[src/rtl/grinch_pkg.sv]
// Shared VGA timing defaults, entity codes and the 12-bit colour palette for the snake display.
// The palette lives here so that the game logic and the renderer agree on what each code means.
package grinch_pkg;

    localparam int H_VISIBLE_DEF       = 640;
    localparam int H_FRONT_DEF         = 16;
    localparam int H_SYNC_DEF          = 96;
    localparam int H_BACK_DEF          = 48;
    localparam int V_VISIBLE_DEF       = 480;
    localparam int V_FRONT_DEF         = 10;
    localparam int V_SYNC_DEF          = 2;
    localparam int V_BACK_DEF          = 33;
    localparam int FRAMES_PER_TICK_DEF = 8;

    localparam int X_W = 10;
    localparam int Y_W = 9;

    typedef enum logic [1:0] {
        FRUIT = 2'b00,
        HEAD  = 2'b01,
        TAIL  = 2'b10,
        EMPTY = 2'b11
    } entity_t;

    typedef logic [11:0] rgb12_t;

    localparam rgb12_t RGB_BLACK = 12'h000;
    localparam rgb12_t RGB_HEAD  = 12'h0F0;
    localparam rgb12_t RGB_FRUIT = 12'hF00;
    localparam rgb12_t RGB_TAIL  = 12'h080;
    localparam rgb12_t RGB_OVER  = 12'h400;
    localparam rgb12_t RGB_WON   = 12'h00F;

    // Background tint: a won game outranks a lost one.
    function automatic rgb12_t entity_colour(input entity_t e, input logic won, input logic over);
        rgb12_t c;
        c = RGB_BLACK;
        case (e)
            HEAD:    c = RGB_HEAD;
            FRUIT:   c = RGB_FRUIT;
            TAIL:    c = RGB_TAIL;
            EMPTY:   c = won ? RGB_WON : (over ? RGB_OVER : RGB_BLACK);
            default: c = RGB_BLACK;
        endcase
        return c;
    endfunction

endpackage

[src/rtl/vga_timing.sv]
// Free-running h/v raster counters with stage-0 sync, visible and pixel-coordinate outputs.
// Zero latency from counters to outputs; no backpressure, the raster never stalls.
module vga_timing
    import grinch_pkg::*;
#(
    parameter int H_VISIBLE = H_VISIBLE_DEF,
    parameter int H_FRONT   = H_FRONT_DEF,
    parameter int H_SYNC    = H_SYNC_DEF,
    parameter int H_BACK    = H_BACK_DEF,
    parameter int V_VISIBLE = V_VISIBLE_DEF,
    parameter int V_FRONT   = V_FRONT_DEF,
    parameter int V_SYNC    = V_SYNC_DEF,
    parameter int V_BACK    = V_BACK_DEF
) (
    input  logic           clk_i,
    input  logic           reset_i,
    output logic [X_W-1:0] x_o,
    output logic [Y_W-1:0] y_o,
    output logic           visible_o,
    output logic           hsync_o,
    output logic           vsync_o,
    output logic           frame_pos_o
);

    localparam int H_TOTAL = H_VISIBLE + H_FRONT + H_SYNC + H_BACK;
    localparam int V_TOTAL = V_VISIBLE + V_FRONT + V_SYNC + V_BACK;
    localparam int HW      = $clog2(H_TOTAL);
    localparam int VW      = $clog2(V_TOTAL);

    localparam logic [HW-1:0] H_LAST   = HW'(H_TOTAL - 1);
    localparam logic [HW-1:0] H_VIS_C  = HW'(H_VISIBLE);
    localparam logic [HW-1:0] HS_START = HW'(H_VISIBLE + H_FRONT);
    localparam logic [HW-1:0] HS_END   = HW'(H_VISIBLE + H_FRONT + H_SYNC - 1);
    localparam logic [VW-1:0] V_LAST   = VW'(V_TOTAL - 1);
    localparam logic [VW-1:0] V_VIS_C  = VW'(V_VISIBLE);
    localparam logic [VW-1:0] VS_START = VW'(V_VISIBLE + V_FRONT);
    localparam logic [VW-1:0] VS_END   = VW'(V_VISIBLE + V_FRONT + V_SYNC - 1);

    logic [HW-1:0] h_cnt_q, h_cnt_d;
    logic [VW-1:0] v_cnt_q, v_cnt_d;
    logic          h_vis, v_vis;

    always_ff @(posedge clk_i) begin
        if (reset_i) begin
            h_cnt_q <= '0;
            v_cnt_q <= '0;
        end else begin
            h_cnt_q <= h_cnt_d;
            v_cnt_q <= v_cnt_d;
        end
    end

    always_comb begin
        h_cnt_d = h_cnt_q + HW'(1);
        v_cnt_d = v_cnt_q;
        if (h_cnt_q == H_LAST) begin
            h_cnt_d = '0;
            v_cnt_d = (v_cnt_q == V_LAST) ? '0 : v_cnt_q + VW'(1);
        end
    end

    // Coordinates read as zero in blanking so the game logic never sees off-screen positions.
    always_comb begin
        h_vis       = (h_cnt_q < H_VIS_C);
        v_vis       = (v_cnt_q < V_VIS_C);
        visible_o   = h_vis && v_vis;
        x_o         = h_vis ? X_W'(h_cnt_q) : '0;
        y_o         = v_vis ? Y_W'(v_cnt_q) : '0;
        hsync_o     = !((h_cnt_q >= HS_START) && (h_cnt_q <= HS_END));
        vsync_o     = !((v_cnt_q >= VS_START) && (v_cnt_q <= VS_END));
        frame_pos_o = (h_cnt_q == '0) && (v_cnt_q == V_VIS_C);
    end

endmodule

[src/rtl/vga_renderer.sv]
// VGA renderer: raster timing, 2-stage sync/colour pipeline (counters to pins = 2 clks), game-rate tick.
// Free-running with no handshake; entity is trusted to arrive exactly 1 clk after x_out/y_out.
module vga_renderer
    import grinch_pkg::*;
#(
    parameter int H_VISIBLE       = H_VISIBLE_DEF,
    parameter int H_FRONT         = H_FRONT_DEF,
    parameter int H_SYNC          = H_SYNC_DEF,
    parameter int H_BACK          = H_BACK_DEF,
    parameter int V_VISIBLE       = V_VISIBLE_DEF,
    parameter int V_FRONT         = V_FRONT_DEF,
    parameter int V_SYNC          = V_SYNC_DEF,
    parameter int V_BACK          = V_BACK_DEF,
    parameter int FRAMES_PER_TICK = FRAMES_PER_TICK_DEF
) (
    input  logic           vga_clk,
    input  logic           reset,
    input  logic [1:0]     entity,
    input  logic           game_over,
    input  logic           game_won,
    output logic [X_W-1:0] x_out,
    output logic [Y_W-1:0] y_out,
    output logic           hsync,
    output logic           vsync,
    output logic [3:0]     vga_r,
    output logic [3:0]     vga_g,
    output logic [3:0]     vga_b,
    output logic           update_tick
);

    localparam int FCW = (FRAMES_PER_TICK > 1) ? $clog2(FRAMES_PER_TICK) : 1;
    localparam logic [FCW-1:0] FC_LAST = FCW'(FRAMES_PER_TICK - 1);

    logic visible_0, hsync_0, vsync_0, frame_pos_0;

    logic           visible_1_q, visible_1_d;
    logic           hsync_1_q, hsync_1_d;
    logic           vsync_1_q, vsync_1_d;
    logic           hsync_q, hsync_d;
    logic           vsync_q, vsync_d;
    rgb12_t         rgb_q, rgb_d;
    logic [FCW-1:0] frame_cnt_q, frame_cnt_d;
    logic           tick;

    vga_timing #(
        .H_VISIBLE (H_VISIBLE),
        .H_FRONT   (H_FRONT),
        .H_SYNC    (H_SYNC),
        .H_BACK    (H_BACK),
        .V_VISIBLE (V_VISIBLE),
        .V_FRONT   (V_FRONT),
        .V_SYNC    (V_SYNC),
        .V_BACK    (V_BACK)
    ) u_timing (
        .clk_i       (vga_clk),
        .reset_i     (reset),
        .x_o         (x_out),
        .y_o         (y_out),
        .visible_o   (visible_0),
        .hsync_o     (hsync_0),
        .vsync_o     (vsync_0),
        .frame_pos_o (frame_pos_0)
    );

    always_ff @(posedge vga_clk) begin
        if (reset) begin
            visible_1_q <= 1'b0;
            hsync_1_q   <= 1'b1;
            vsync_1_q   <= 1'b1;
            hsync_q     <= 1'b1;
            vsync_q     <= 1'b1;
            rgb_q       <= RGB_BLACK;
            frame_cnt_q <= '0;
        end else begin
            visible_1_q <= visible_1_d;
            hsync_1_q   <= hsync_1_d;
            vsync_1_q   <= vsync_1_d;
            hsync_q     <= hsync_d;
            vsync_q     <= vsync_d;
            rgb_q       <= rgb_d;
            frame_cnt_q <= frame_cnt_d;
        end
    end

    // Stage 1 holds the syncs level with the game logic's registered entity; stage 2 drives the pins.
    always_comb begin
        visible_1_d = visible_0;
        hsync_1_d   = hsync_0;
        vsync_1_d   = vsync_0;
        hsync_d     = hsync_1_q;
        vsync_d     = vsync_1_q;
        rgb_d       = visible_1_q ? entity_colour(entity_t'(entity), game_won, game_over) : RGB_BLACK;
    end

    // The divider steps on the first blanking line, so a tick can never tear a visible frame.
    always_comb begin
        frame_cnt_d = frame_cnt_q;
        tick        = 1'b0;
        if (frame_pos_0) begin
            if (frame_cnt_q == FC_LAST) begin
                frame_cnt_d = '0;
                tick        = 1'b1;
            end else begin
                frame_cnt_d = frame_cnt_q + FCW'(1);
            end
        end
        update_tick = tick && !reset;
    end

    assign hsync = hsync_q;
    assign vsync = vsync_q;
    assign vga_r = rgb_q[11:8];
    assign vga_g = rgb_q[7:4];
    assign vga_b = rgb_q[3:0];

endmodule

[config.mk]
export PLATFORM = asap7
export DESIGN_NAME = vga_renderer
export DESIGN_NICKNAME = d
export VERILOG_FILES = /design/src/rtl/grinch_pkg.sv /design/src/rtl/vga_timing.sv /design/src/rtl/vga_renderer.sv
export SDC_FILE = /design/constraint.sdc
export NUM_CORES = 1
export LEC_CHECK = 0
export ABC_AREA = 1
export BUFFER_PORTS_ARGS = -buffer_cell BUFx2_ASAP7_75t_R
export CORE_ASPECT_RATIO = 1.1
export CORE_MARGIN = 1
export CORE_UTILIZATION = 45
export CORNER = WC
export CTS_BUF_LIST = BUFx8_ASAP7_75t_R
export DETAILED_ROUTE_END_ITERATION = 12
export GPL_TIMING_DRIVEN = 0
export PLACE_DENSITY = 0.72
export SLEW_MARGIN = 0
export SYNTH_ARGS = -nofsm -noshare
export SYNTH_HDL_FRONTEND = slang
export SYNTH_SLANG_ARGS = --single-unit
[constraint.sdc]
# times in ps, capacitances in fF
create_clock -name vga_clk -period 930 [get_ports vga_clk]
set_clock_uncertainty 15 [all_clocks]
set_input_delay 46.5 -clock vga_clk [delete_from_list [all_inputs] [get_ports vga_clk]]
set_output_delay 46.5 -clock vga_clk [all_outputs]
set_load 2 [all_outputs]
[asap7_excerpts/config.mk]
# From asap7/config.mk (excerpt)
# The design's config.mk overrides what is set with ?=.
export DONT_USE_CELLS          = *x1p*_ASAP7* *xp*_ASAP7*
export DONT_USE_CELLS          += SDF* ICG*
export IO_PLACER_H             ?= M4
export IO_PLACER_V             ?= M5
export MIN_ROUTING_LAYER       ?= M2
export MIN_CLK_ROUTING_LAYER   ?= M4
export MAX_ROUTING_LAYER       ?= M7
[asap7_excerpts/tech.lef]
# From asap7/lef/asap7_tech_1x_201209.lef (excerpt)
LAYER M2
  TYPE ROUTING ;
  DIRECTION HORIZONTAL ;
  WIDTH 0.018 ;
  PITCH 0.045 0.036 ;
END M2
LAYER M3
  TYPE ROUTING ;
  DIRECTION VERTICAL ;
  PITCH 0.036 ;
  WIDTH 0.018 ;
END M3
LAYER M4
  TYPE ROUTING ;
  DIRECTION HORIZONTAL ;
  PITCH 0.048 ;
  WIDTH 0.024 ;
END M4
LAYER M5
  TYPE ROUTING ;
  DIRECTION VERTICAL ;
  PITCH 0.048 ;
  WIDTH 0.024 ;
END M5
LAYER M6
  TYPE ROUTING ;
  DIRECTION HORIZONTAL ;
  PITCH 0.064 ;
  WIDTH 0.032 ;
END M6
LAYER M7
  TYPE ROUTING ;
  DIRECTION VERTICAL ;
  PITCH 0.064 ;
  WIDTH 0.032 ;
  TYPE ROUTING ;
  DIRECTION VERTICAL ;
END M7
# From asap7/lef/asap7sc7p5t_28_R_1x_220121a.lef (excerpt)
SITE asap7sc7p5t
  CLASS CORE ;
  SIZE 0.054 BY 0.270 ;
END asap7sc7p5t
[asap7_excerpts/setRC.tcl]
# From asap7/setRC.tcl (excerpt)
# kohm/um and fF/um, for estimates until the routed wires are extracted.
set_layer_rc -layer M2 -resistance 4.62311E-02 -capacitance 1.84542E-01
set_layer_rc -layer M3 -resistance 3.63251E-02 -capacitance 1.53955E-01
set_layer_rc -layer M4 -resistance 2.03083E-02 -capacitance 1.89434E-01
set_layer_rc -layer M5 -resistance 1.93005E-02 -capacitance 1.71593E-01
set_layer_rc -layer M6 -resistance 1.18619E-02 -capacitance 1.76146E-01
set_layer_rc -layer M7 -resistance 1.25311E-02 -capacitance 1.47030E-01
set_wire_rc -signal -resistance 3.23151E-02 -capacitance 1.73323E-01
set_wire_rc -clock -resistance 5.13971E-02 -capacitance 1.44549E-01
[asap7_excerpts/cells.lib]
/* Excerpt of the cell library that the flow read, with its values unchanged. Cells: for some kinds
   of gate, the type with the most instances after synthesis of the first run. It also covers part
   of the worst setup path after layout of the first run. Delay tables are given for some arcs of
   that path, cut to the rows and columns near its slews and loads. Units and nominal conditions,
   the same in each file, are given once. Other cells, attributes and tables are omitted. */
/* asap7/lib/NLDM/asap7sc7p5t_INVBUF_RVT_SS_nldm_220122.lib.gz */
library (asap7sc7p5t_INVBUF_RVT_SS_nldm_211120) {
  delay_model : table_lookup;
  capacitive_load_unit (1,ff);
  leakage_power_unit : "1pW";
  time_unit : "1ps";
  voltage_unit : "1V";
  nom_temperature : 100;
  nom_voltage : 0.63;
  operating_conditions (PVT_0P63V_100C) {
    process : 1;
    temperature : 100;
    voltage : 0.63;
  }
  lu_table_template (delay_template_7x7_x1) {
    variable_1 : input_net_transition;
    variable_2 : total_output_net_capacitance;
  }
  cell (BUFx2_ASAP7_75t_R) {
    area : 0.0729;
    pin (Y) {
      direction : output;
      function : "A";
      max_capacitance : 92.16;
      timing () {
        related_pin : "A";
        timing_sense : positive_unate;
        timing_type : combinational;
        cell_fall (delay_template_7x7_x1) {
          index_1 ("10, 20, 40");
          index_2 ("1.44, 2.88, 5.76");
          values ( \
            "29.3422, 33.9744, 41.8852", \
            "32.9584, 37.607, 45.5072", \
            "39.9892, 44.6455, 52.5143" \
          );
        }
      }
    }
    pin (A) {
      direction : input;
      capacitance : 0.5065;
    }
  }
  cell (INVx1_ASAP7_75t_R) {
    area : 0.04374;
    leakage_power () {
      value : 707.158;
    }
    pin (Y) {
      direction : output;
      function : "!A";
      max_capacitance : 46.08;
      timing () {
        related_pin : "A";
        timing_sense : negative_unate;
        timing_type : combinational;
        cell_fall (delay_template_7x7_x1) {
          index_1 ("40, 80, 160");
          index_2 ("2.88, 5.76, 11.52");
          values ( \
            "31.9242, 45.8725, 73.6283", \
            "44.0278, 61.344, 89.3587", \
            "60.0924, 84.6722, 119.795" \
          );
        }
      }
    }
    pin (A) {
      direction : input;
      capacitance : 0.578766;
    }
  }
}
/* asap7/lib/NLDM/asap7sc7p5t_SEQ_RVT_SS_nldm_220123.lib */
library (asap7sc7p5t_SEQ_RVT_SS_nldm_220123) {
  lu_table_template (delay_template_7x7) {
    variable_1 : input_net_transition;
    variable_2 : total_output_net_capacitance;
  }
  cell (DFFHQNx1_ASAP7_75t_R) {
    area : 0.2916;
    leakage_power () {
      value : 3148.24;
    }
    pin (QN) {
      direction : output;
      function : "IQN";
      max_capacitance : 46.08;
      timing () {
        related_pin : "CLK";
        timing_sense : non_unate;
        timing_type : rising_edge;
        cell_rise (delay_template_7x7) {
          index_1 ("20, 40, 80");
          index_2 ("2.88, 5.76");
          values ( \
            "94.5251, 115.641", \
            "101.323, 122.435", \
            "111.686, 132.8" \
          );
        }
      }
    }
    pin (CLK) {
      direction : input;
      capacitance : 0.446638;
    }
    pin (D) {
      direction : input;
      capacitance : 0.524726;
    }
    ff (IQN,IQNN) {
      clocked_on : "CLK";
      next_state : "!D";
    }
  }
}
/* asap7/lib/NLDM/asap7sc7p5t_SIMPLE_RVT_SS_nldm_211120.lib.gz */
library (asap7sc7p5t_SIMPLE_RVT_SS_nldm_211120) {
  lu_table_template (delay_template_7x7_x1) {
    variable_1 : input_net_transition;
    variable_2 : total_output_net_capacitance;
  }
  cell (AND3x1_ASAP7_75t_R) {
    area : 0.08748;
    leakage_power () {
      value : 1507.8;
    }
    pin (Y) {
      direction : output;
      function : "(A * B * C)";
      max_capacitance : 46.08;
    }
    pin (A) {
      direction : input;
      capacitance : 0.548668;
    }
    pin (B) {
      direction : input;
      capacitance : 0.511133;
    }
    pin (C) {
      direction : input;
      capacitance : 0.510343;
    }
  }
  cell (NAND2x1_ASAP7_75t_R) {
    area : 0.08748;
    leakage_power () {
      value : 1019.9;
    }
    pin (Y) {
      direction : output;
      function : "(!A) + (!B)";
      max_capacitance : 46.08;
      timing () {
        related_pin : "A";
        timing_sense : negative_unate;
        timing_type : combinational;
        cell_rise (delay_template_7x7_x1) {
          index_1 ("20, 40, 80");
          index_2 ("0.72, 1.44, 2.88, 5.76");
          values ( \
            "20.3222, 25.1208, 34.5319, 53.1347", \
            "27.0473, 32.5429, 42.1174, 60.3528", \
            "36.5192, 44.0199, 56.3233, 75.6876" \
          );
        }
      }
    }
    pin (A) {
      direction : input;
      capacitance : 0.924899;
    }
    pin (B) {
      direction : input;
      capacitance : 0.924444;
    }
  }
  cell (NAND3x1_ASAP7_75t_R) {
    area : 0.16038;
    pin (Y) {
      direction : output;
      function : "(!A) + (!B) + (!C)";
      max_capacitance : 46.08;
      timing () {
        related_pin : "A";
        timing_sense : negative_unate;
        timing_type : combinational;
        cell_rise (delay_template_7x7_x1) {
          index_1 ("20, 40, 80");
          index_2 ("0.72, 1.44");
          values ( \
            "19.3449, 24.2808", \
            "25.4703, 31.375", \
            "33.9441, 41.9611" \
          );
        }
      }
    }
    pin (A) {
      direction : input;
      capacitance : 1.2053;
    }
    pin (B) {
      direction : input;
      capacitance : 1.17111;
    }
    pin (C) {
      direction : input;
      capacitance : 1.11928;
    }
  }
  cell (NOR2x1_ASAP7_75t_R) {
    area : 0.08748;
    leakage_power () {
      value : 1352.53;
    }
    pin (Y) {
      direction : output;
      function : "(!A * !B)";
      max_capacitance : 46.08;
      timing () {
        related_pin : "B";
        timing_sense : negative_unate;
        timing_type : combinational;
        cell_fall (delay_template_7x7_x1) {
          index_1 ("20, 40, 80, 160");
          index_2 ("0.72, 1.44, 2.88");
          values ( \
            "15.4593, 19.281, 26.4083", \
            "20.5977, 25.8017, 33.9297", \
            "27.8939, 35.2207, 46.3748", \
            "38.4387, 48.4326, 64.1508" \
          );
        }
      }
    }
    pin (A) {
      direction : input;
      capacitance : 0.940205;
    }
    pin (B) {
      direction : input;
      capacitance : 0.955654;
    }
  }
  cell (NOR3x1_ASAP7_75t_R) {
    area : 0.16038;
    pin (Y) {
      direction : output;
      function : "(!A * !B * !C)";
      max_capacitance : 46.08;
      timing () {
        related_pin : "A";
        timing_sense : negative_unate;
        timing_type : combinational;
        cell_fall (delay_template_7x7_x1) {
          index_1 ("10, 20, 40, 80");
          index_2 ("0.72, 1.44, 2.88, 5.76, 11.52");
          values ( \
            "13.5544, 17.3533, 24.6636, 38.7408, 66.7137", \
            "17.1433, 20.8704, 28.2266, 42.3825, 70.5038", \
            "22.7347, 27.818, 35.7612, 49.8393, 77.8686", \
            "30.8002, 37.7588, 48.6215, 65.2838, 92.9879" \
          );
        }
      }
    }
    pin (A) {
      direction : input;
      capacitance : 1.23665;
    }
    pin (B) {
      direction : input;
      capacitance : 1.19875;
    }
    pin (C) {
      direction : input;
      capacitance : 1.15363;
    }
  }
}
# Cells and area after synthesis of the first run, for the excerpt's cell types
synth_cells_by_type:
  columns: ["lib_cell", "n", "total_area_um2"]
  rows:
  - ["INVx1", 37, 1.618]
  - ["DFFHQNx1", 33, 9.623]
  - ["NOR2x1", 31, 2.712]
  - ["AND3x1", 28, 2.449]
  - ["NAND2x1", 25, 2.187]
  - ["BUFx2", 10, 0.729]
  - ["NAND3x1", 5, 0.802]
  - ["NOR3x1", 3, 0.481]
  - ["types not in the excerpt (26)", 84, 9.987]
  - ["total", 256, 30.589]

# Cell delays on the worst setup path of the routed design of the first run
# Extracted parasitics: loads include the wires, and delays are computed at the effective capacitance, not at the whole load.
layout_launch:
  path_type: "flip-flop to output port"
  launch_clock_arrival_ps: 66.3
layout_path_arcs:
  columns: ["lib_cell", "pins", "edge_in_out", "wire_delay_in_ps", "input_slew_ps", "load_cap_fF", "arc_delay_ps", "out_arrival_ps"]
  rows:
  - ["DFFHQNx1", "CLK to QN", "rise to rise", 0.0, 20.4, 4.66, 107.6, 173.9]
  - ["INVx1", "A to Y", "rise to fall", 0.2, 85.4, 3.11, 46.5, 220.6]
  - ["NAND2x1", "A to Y", "fall to rise", 0.1, 51.4, 2.36, 42.3, 263.0]
  - ["NOR2x1", "B to Y", "rise to fall", 0.2, 50.8, 0.91, 24.1, 287.3]
  - ["NAND2x1", "A to Y", "fall to rise", 0.0, 22.5, 1.40, 25.7, 313.0]
  - ["NOR3x1", "A to Y", "rise to fall", 0.1, 31.3, 3.18, 33.8, 346.9]
  - ["NAND3x1", "A to Y", "fall to rise", 0.5, 51.5, 1.43, 34.3, 381.7]
  - ["NOR3x1", "A to Y", "rise to fall", 0.2, 41.9, 0.52, 21.7, 403.5]
  - ["BUFx2", "A to Y", "fall to fall", 0.0, 24.0, 2.10, 36.4, 439.9]
layout_path_end:
  arrival_ps: 440.1
  t_required_ps: 868.5
  setup_slack_ps: 428.4

==> results.md, run 1 <==
Placement:
- The number of buffers inserted by port buffering is 38.
- The number of cells in the design after placement is 356.
- The congestion estimate from routability-driven global placement came to 0.538.
- The sum of net half-perimeters after detailed placement is 410 um.

Yosys:
- The mean instance size in the synthesized netlist is 0.119 sq um.
- Synthesis produced a netlist whose cell count is 256.
- Of the total synthesized cell area, the portion taken by XOR and XNOR cells is 1.57%.
- After Yosys synthesis, and, or, nand and nor cells account for 43.4% of the synthesized area.
- Synthesis inferred 33 register bits.
- DFFHQNx1 takes more of the synthesized area than any other cell.
- The adder and majority gate portion of the synthesized area is 0%.
- Synthesis instantiated 34 different standard cells from the library.
- After synthesis the cells add up to 30.6 sq um.
- The fraction of the mapped netlist area in compound gates is 11.6%.
- When the netlist entered floorplanning its net count stood at 262.
- Yosys attributes the largest share of cell area to DFFHQNx1 (31%), NOR2x1 (8.9%), AND3x1 (8.0%), NAND2x1 (7.1%), INVx1 (5.3%).
- Of the synthesized area, sequential elements account for 31.5%.
- After synthesis, the largest family of logic cells by area is simple AND/OR/NAND/NOR gates.
- The proportion of netlist area held by the largest area contributor is 31.5%.
- For this run, the number of Yosys warnings is 1.

Timing:
- For the final routed database, the setup TNS stands at 0 ps.
- The number of hold violations in the final report is 0.
- The clock period could shrink to 502 ps.
- Setup violations remaining at the end of the flow were counted as 0.
- The worst hold slack is 6.57 ps.
- The final max-slew violation count is 0.
- After layout, the worst path uses 53.9% of the clock period.
- Headroom to the max-slew limit came out at 58.6%.
- Setup repair after global routing left no endpoint under its margin.
- The achievable frequency is 1.99 GHz.
- The transition time at the pin with the least slew margin is 132 ps.

Global route:
- Global routing consumed, on the M2 layer, 13.4% of the routing resources.
- The overall routing resource usage is 6.47%.
- Entering global routing, the biggest net connects 11 pins.
- The number of global-route vias before repair came to 1991.
- Global routing used 3.22% of the available M4 tracks.
- The wire length of the first global-routing pass is 864 um.
- The remaining global-route overflow is 0.
- Global routing consumed, on the M3 layer, 12.7% of the routing resources.
- The global routing stage identified its most utilized layer as M2.

Worst hold path:
- The count of cells along the worst hold path is 3.
- The worst hold path belongs to the class primary input to register.
- In this run the most critical hold path is launched from entity[1].

Drt:
- After detailed routing, the wire length on M2 is 202 um.
- In this run, the number of DRC markers left after iteration 0 of detailed routing was 14.
- The length of the first detailed-routing pass in iterations is 3.
- In the routed design, unresolved DRC markers number 0.
- The ratio of routed vias to standard cells is 5.82.
- The routed design uses 47 um of M4 wire.
- The count of nets left with antenna violations once routing finished came out at 0.
- The routed length on M3 is 247 um.
- After detailed routing, the average wire length per cell comes to 1.41 um.
- Summing over every cut layer, the via total after detailed routing is 2136.
- The final routed wirelength across all metal layers is 517 um.

Critical path:
- The reg-to-reg startpoint is u_timing.h_cnt_q[7].
- The worst setup path is launched from a register.
- For the worst flop-to-flop path, the logic depth is 6.
- The type of the worst setup path is register to output pin.
- Of all nets on the critical path, the largest fanout is 5.
- The arrival time of data at the critical path endpoint is 440 ps.
- The critical path required time is 869 ps.
- The launching instance or port of the critical path is u_timing.v_cnt_q[6].
- The worst setup path is captured at an output pin.

CTS:
- The clock tree root driver cell is BUFx8.
- The buffers inserted during post-CTS setup optimization is 0.
- The hold buffer count at CTS is 3.
- The clock net sink count is 33.
- The clock reaches the later pin of the worst-skew pair after 67 ps.
- The post-cts resize count is 0.
- Clock-pin slew was measured on the worst setup and hold paths at 21 ps.
- The H-tree depth reported by CTS is 2.
- The number of buffers created by CTS is 5.
- The maximum buffer depth of the clock tree is 2.
- The TritonCTS clock tree is built.

Flow run:
- The tool flagged a number of max-cap violations equal to 0.

Cells and area:
- The fraction of final layout cells with drive strength greater than 1 is 34.8%.
- The number of antenna diodes in the final layout is 0.
- In the layout the commonest cells are BUFx2 (51), INVx1 (38), DFFHQNx1 (33), NOR2x1 (31), AND3x1 (28).
- The library cell used most frequently in the layout, excluding fill and tap cells, is BUFx2.
- The finished layout holds 367 standard cells, fillers aside.
- The filler cells instantiated in the layout total 361.
- The post-layout net count is 310.
- The area overhead of the layout relative to synthesis is 19.5%.

Floorplan:
- The initial utilization of the core area, before any placement, comes to 46.7%.
- The full die area is 105 sq um.
- The count of standard-cell rows is 31.
- The boundary pin count is 40.
- Measured along the y axis, the die boundary spans 10.6 um.
- The total area inside the core boundary comes to 65.5 sq um.
- The die is 9.86 um wide.

Power:
- Power comes to 68.4 uW.
- For this design the static power due to leakage is 521 nW.
- The largest vdd supply drop is 0.554 mV.
- The total power density per cell area is 1870 nW/um^2.

Run status:
- The flow ran to the end, and the final reports show no timing, DRC or antenna violations.
stage by stage:
stage                     instance area, sq um  setup WS (ps)  utilization, %
final                                     36.6            428            55.8
after global routing                      36.6            410            55.8
after CTS                                 36.6            427            55.8
after detailed placement                  35.2            503            53.7
after global placement                    35.2            507            53.7
after floorplan                           30.6            553               -
where the power goes:
part / switching (mW) / internal (mW) / total, mW
Combinational: 0.00259 / 0.00223 / 0.00523
Clock: 0.0115 / 0.0176 / 0.0291
Sequential: 0.000351 / 0.0336 / 0.0340
Total: 0.0145 / 0.0534 / 0.0684
cell type report:
| type | count | area [sq um] | area share [%] |
|---|---|---|---|
| clock buffers | 6 | 1.05 | 2.87 |
| clock inverters | 2 | 0.117 | 0.319 |
| inverters | 42 | 2.11 | 5.78 |
| well taps | 62 | 1.81 | 4.95 |
| flip-flops and latches | 33 | 9.62 | 26.3 |
| repair buffers | 41 | 2.99 | 8.18 |
| plain buffers | 16 | 1.55 | 4.23 |
| multi-input cells | 165 | 17.3 | 47.3 |
kinds of logic after synthesis:
kind of cell / after synthesis
DFF: 33
buffers and inverters: 58
and+or+nand+nor: 130
AOI/OAI and AO/OA: 32
xor gates and xnor gates: 3
flip-flops by register name, indices dropped and copies added (netlist names):
name	flops
u_timing.h_cnt_q	10
hsync	1
frame_cnt_q	3
visible_1_q	1
vsync_1_q	1
rgb_q	5
hsync_1_q	1
u_timing.v_cnt_q	10
vsync	1
worst paths after layout:
kind,to,slack (ps)
setup / recovery,update_tick,428
hold / removal,rgb_q[6],7
setup reg to reg,u_timing.v_cnt_q[3],525
hold reg to reg,hsync,53
worst max-delay path, cell delays in order, from the launching register on:
cell and delay, ps:
DFFHQNx1 108, INVx1 46, NAND2x1 42, NOR2x1 24, NAND2x1 26, NOR3x1 34
NAND3x1 34, NOR3x1 22, BUFx2 36
layer usage:
layer	share of wire, %	vias to the layer above
M1	-	900
M7	0	-
M3	48	98
M4	9.1	22
M2	39	1116
M5	3.7	0
M6	0	0
synth_stat cells (all sizes together):
cell type and instances:
OR3 5, AOI211 1, XOR2 3, NAND2 32
NAND3 6, OAI21 12, NOR2 38, AND3 31
AND4 4, OR5 1, NOR3 3, INV 42
OR4 3, BUF 16, OA211 1, AO21 6
OA21 4, AND2 7, DFFHQN 33, AOI21 8
No activity file was read; power rests on OpenSTA's default activity.
==> run 2: changes to the inputs <==
- ABC_AREA: 1 -> 0
- clock period: 930 -> 480 ps (I/O delays scaled with it)
==> run 2 against run 1 <==
Die area decreased by 11%; critical path depth down 2; count of clock-buffer cells in the layout did not move; wire length is 5.8% lower; global-route usage decreased by 0.071 points; design area is 9.4% lower; sequential share of layout area up 2.7 points; non-clock buffer count grew 18; critical path type unchanged.
==> results.md, run 2 <==
Drt:
- The number of remaining DRC errors is 0.
- Summed over all layers, the routed wires come to 487 um.
- The average wire per standard cell is 1.52 um.
- The count of nets left with antenna violations after detail routing is 0.
- Across all layers, the routed design uses 1909 vias.
- The length of the first detailed-routing pass in iterations is 3.
- The detailed router finished its first iteration with 64 violations.
- The ratio of routed vias to standard cells is 5.95.

Yosys:
- The proportion of netlist area held by the largest area contributor is 36.5%.
- The proportion of synthesized flip-flops having asynchronous set or reset is 0%.
- Summing the areas of all compound-gate instances in the mapped netlist gives 7.96% of the synthesized area.
- The most instantiated library cell after synthesis is DFFHQNx1.
- A synthesized cell averages 0.130 sq um.
- The main flop type after synthesis is DFFHQNx1.
- Sorting the synthesized cells by area gives the leading types as DFFHQNx1 (36%), NOR2x1 (7.0%), AND3x1 (4.6%), XOR2x2 (4.3%), AND2x2 (4.0%).
- The net count after synthesis is 209.
- The commonest cells after synthesis are DFFHQNx1 (33), INVx1 (22), NOR2x1 (21), AND3x1 (14), AND2x2 (12).
- The cell count after synthesis is 203.
- The synthesized netlist contains 34 unique library cells.
- The combinational family with the most area after synthesis is simple AND/OR/NAND/NOR gates.
- The library cell with the largest summed area after synthesis is DFFHQNx1.
- The sequential-to-total area share from yosys stat is 36.5%.
- For this run, the number of Yosys warnings is 1.
- Summing the areas of all fa, ha and maj instances in the mapped netlist gives 0% of the synthesized area.
- The number of storage elements in the synthesis netlist is 33.
- The post-synthesis instance area is 26.4 sq um.
- After Yosys synthesis, XOR and XNOR cells account for 6.85% of the synthesized area.
- The simple-gate share of the synthesized area is 36.6%.

Floorplan:
- The full die area is 93.3 sq um.
- The boundary pin count is 40.
- Measured along the x axis, the die boundary spans 9.30 um.
- For this configuration, the core starts out at a cell density of 46.6%.
- The floorplan step defined a core boundary enclosing 56.7 sq um.
- The chip height is 10.0 um.
- The floorplan has 29 rows.

CTS:
- The H-tree depth reported by CTS is 2.
- The TritonCTS clock tree is built.
- The later pin in the worst-skew pair is clocked with a latency of 66 ps.
- The maximum buffer depth of the clock tree is 2.
- The clock edge transition at the registers on the reported setup and hold paths is 21 ps.
- In this run the clock root is driven by a BUFx8.
- The clock net sink count is 33.
- The number of clock buffers added by TritonCTS is 5.

Global route:
- The number of global-route vias before repair came to 1831.
- The pin count of the biggest net entering global routing is 11.
- The overall routing resource usage is 6.40%.
- The remaining global-route overflow is 0.
- The first global-routing pass estimated 767 um of wire.

Power:
- In this run switching power makes up 20.3% of total power.
- The analysis attributes to net switching a power of 26.8 uW.
- Combinational cells account for 9.2% of the total power.
- The fraction of power consumed by sequential logic is 49.8%.
- The analysis attributes to cell leakage a power of 505 nW.
- The clock network is responsible for 41.1% of the overall power.
- The total power density per cell area is 3980 nW/um^2.
- The largest vdd supply drop is 1.47 mV.
- Internal power comes to 104 uW.

Critical path:
- STA classifies the critical path startpoint as a register.
- In this run the worst path has a maximum fanout of 8.
- The total buffers and inverters traversed by the critical path is 2.
- The endpoint type of the worst setup path is an output pin.
- The worst setup path is of the register to output pin kind.
- Traced cell by cell, the critical path runs through BUFx6f > AND4x2 > AND4x2 > AND3x1 > AND4x1 > BUFx2.
- The largest individual stage delay along the critical path comes from the cell DFFHQNx1.
- The most frequent cell on the critical path is AND4x2.
- STA puts the critical path data required time at 441 ps.
- The cell family contributing the most delay on the critical path is simple AND/OR/NAND/NOR gates.
- The arrival time of data at the critical path endpoint is 423 ps.
- For this run, the slowest stage of the critical path takes 79 ps.

Placement:
- The congestion estimate from routability-driven global placement came to 0.492.
- The number of buffers inserted by port buffering is 38.
- The wire-length estimate of the detail-placed layout is 357 um.
- Once placement finished, the instance area stood at 30.8 sq um.

Timing:
- Setup repair after global routing left no endpoint under its margin.
- The final max-slew violation count is 0.
- The final-layout setup total negative slack is 0 ps.
- The worst slew margin relative to its limit is 57.1%.
- The worst hold slack is 3.65 ps.
- Of the available clock period, the critical path in the final layout requires 96.2%.
- The achievable frequency is 2.17 GHz.
- The total setup violations reported at the end of the flow is 0.
- The time the final worst path needs with I/O delays and setup is 462 ps.
- The transition time at the pin with the least slew margin is 137 ps.
- The number of hold violations in the final report is 0.

Cells and area:
- In the layout the commonest cells are BUFx2 (61), DFFHQNx1 (33), INVx1 (23), NOR2x1 (21), AND3x1 (14).
- The design area is 33.1 sq um.
- Summing all flip-flop and latch instances after layout gives 9.62 sq um.
- In the final layout, the registers with the most flip-flops are u_timing.h_cnt_q x10, u_timing.v_cnt_q x10, rgb_q x5.
- The fraction of final layout cells with drive strength greater than 1 is 45.6%.
- The commonest non-fill, non-tap cell in the layout is BUFx2.
- Once layout is complete, the utilization of the core stands at 58.5%.
- The area of the multi-input gates is 13.6 sq um.
- The number of antenna diodes in the final layout is 0.
- The number of fill cells is 302.
- After the last flow step, the layout net total stands at 269.
- The area overhead of the layout relative to synthesis is 25.6%.

Worst hold path:
- The type of the worst min-delay path is primary input to register.

Run status:
- The flow ran to the end, and the final reports show no timing, DRC or antenna violations.

Flow run:
- The number of max-cap violations is 0.
-- run 2: worst min-delay path, cell delays in order --
cell	delay, ps
BUFx2	23
AND4x1	23
OA21x2	34
-- run 2: kinds of logic (layout without fill, tap and decap cells) --
logic type | count (synthesis) | in the layout
and+or+nand+nor | 98 | 98
buffers and inverters | 44 | 104
DFF | 33 | 33
AOI/OAI and AO/OA | 17 | 17
xor gates and xnor gates | 11 | 11
-- run 2: layout make-up --
type | count | share of cell area (%)
Clock inverter | 1 | 0.132
Sequential cell | 33 | 29.0
Timing Repair Buffer | 53 | 11.7
Buffer | 22 | 6.91
Clock buffer | 6 | 3.17
Multi-Input combinational cell | 126 | 41.0
Tap cell | 58 | 5.11
Inverter | 22 | 2.90
-- run 2: path summary, 6_finish.rpt --
path / from / to / slack (ps) / cells past startpoint
worst max-delay path: u_timing.v_cnt_q[3] / update_tick / 18 / 6
worst max register to register: u_timing.h_cnt_q[4] / u_timing.v_cnt_q[4] / 32 / 6
worst min register to register: hsync_1_q / hsync / 53 / 1
worst min-delay path: game_over / rgb_q[10] / 4 / 3
-- run 2: what timing repair did --
item                       CTS  global route
hold buffers                 7             0
setup buffers                3             5
setup endpoints to repair    1             1
gates resized for setup      1             2
hold endpoints to repair     6             0
-- run 2: metal layers --
metal | routed length (um) | GRT usage, % | vias to the layer above
M1 | - | - | 788
M2 | 184 | 12.8 | 995
M5 | 15 | 1.52 | 0
M6 | 0 | 0 | 0
M7 | 0 | 0 | -
M3 | 242 | 13.9 | 109
M4 | 45 | 2.75 | 17
-- run 2: power groups by stage --
stage | logic (mW) | registers (mW) | clock network, mW
after floorplan | 0.00810 | 0.0678 | 0
after CTS | 0.0115 | 0.0658 | 0.0542
after global placement | 0.0106 | 0.0678 | 0
final | 0.0121 | 0.0656 | 0.0541
after global routing | 0.0126 | 0.0656 | 0.0565
after detailed placement | 0.0107 | 0.0679 | 0
-- run 2: stage by stage --
step	power, mW	cells	setup WS [ps]
final	0.132	321	18.2
after global routing	0.135	321	4.86
after CTS	0.132	316	1.57
after detailed placement	0.0786	299	27.0
after global placement	0.0785	299	28.1
after floorplan	0.0759	203	46.4
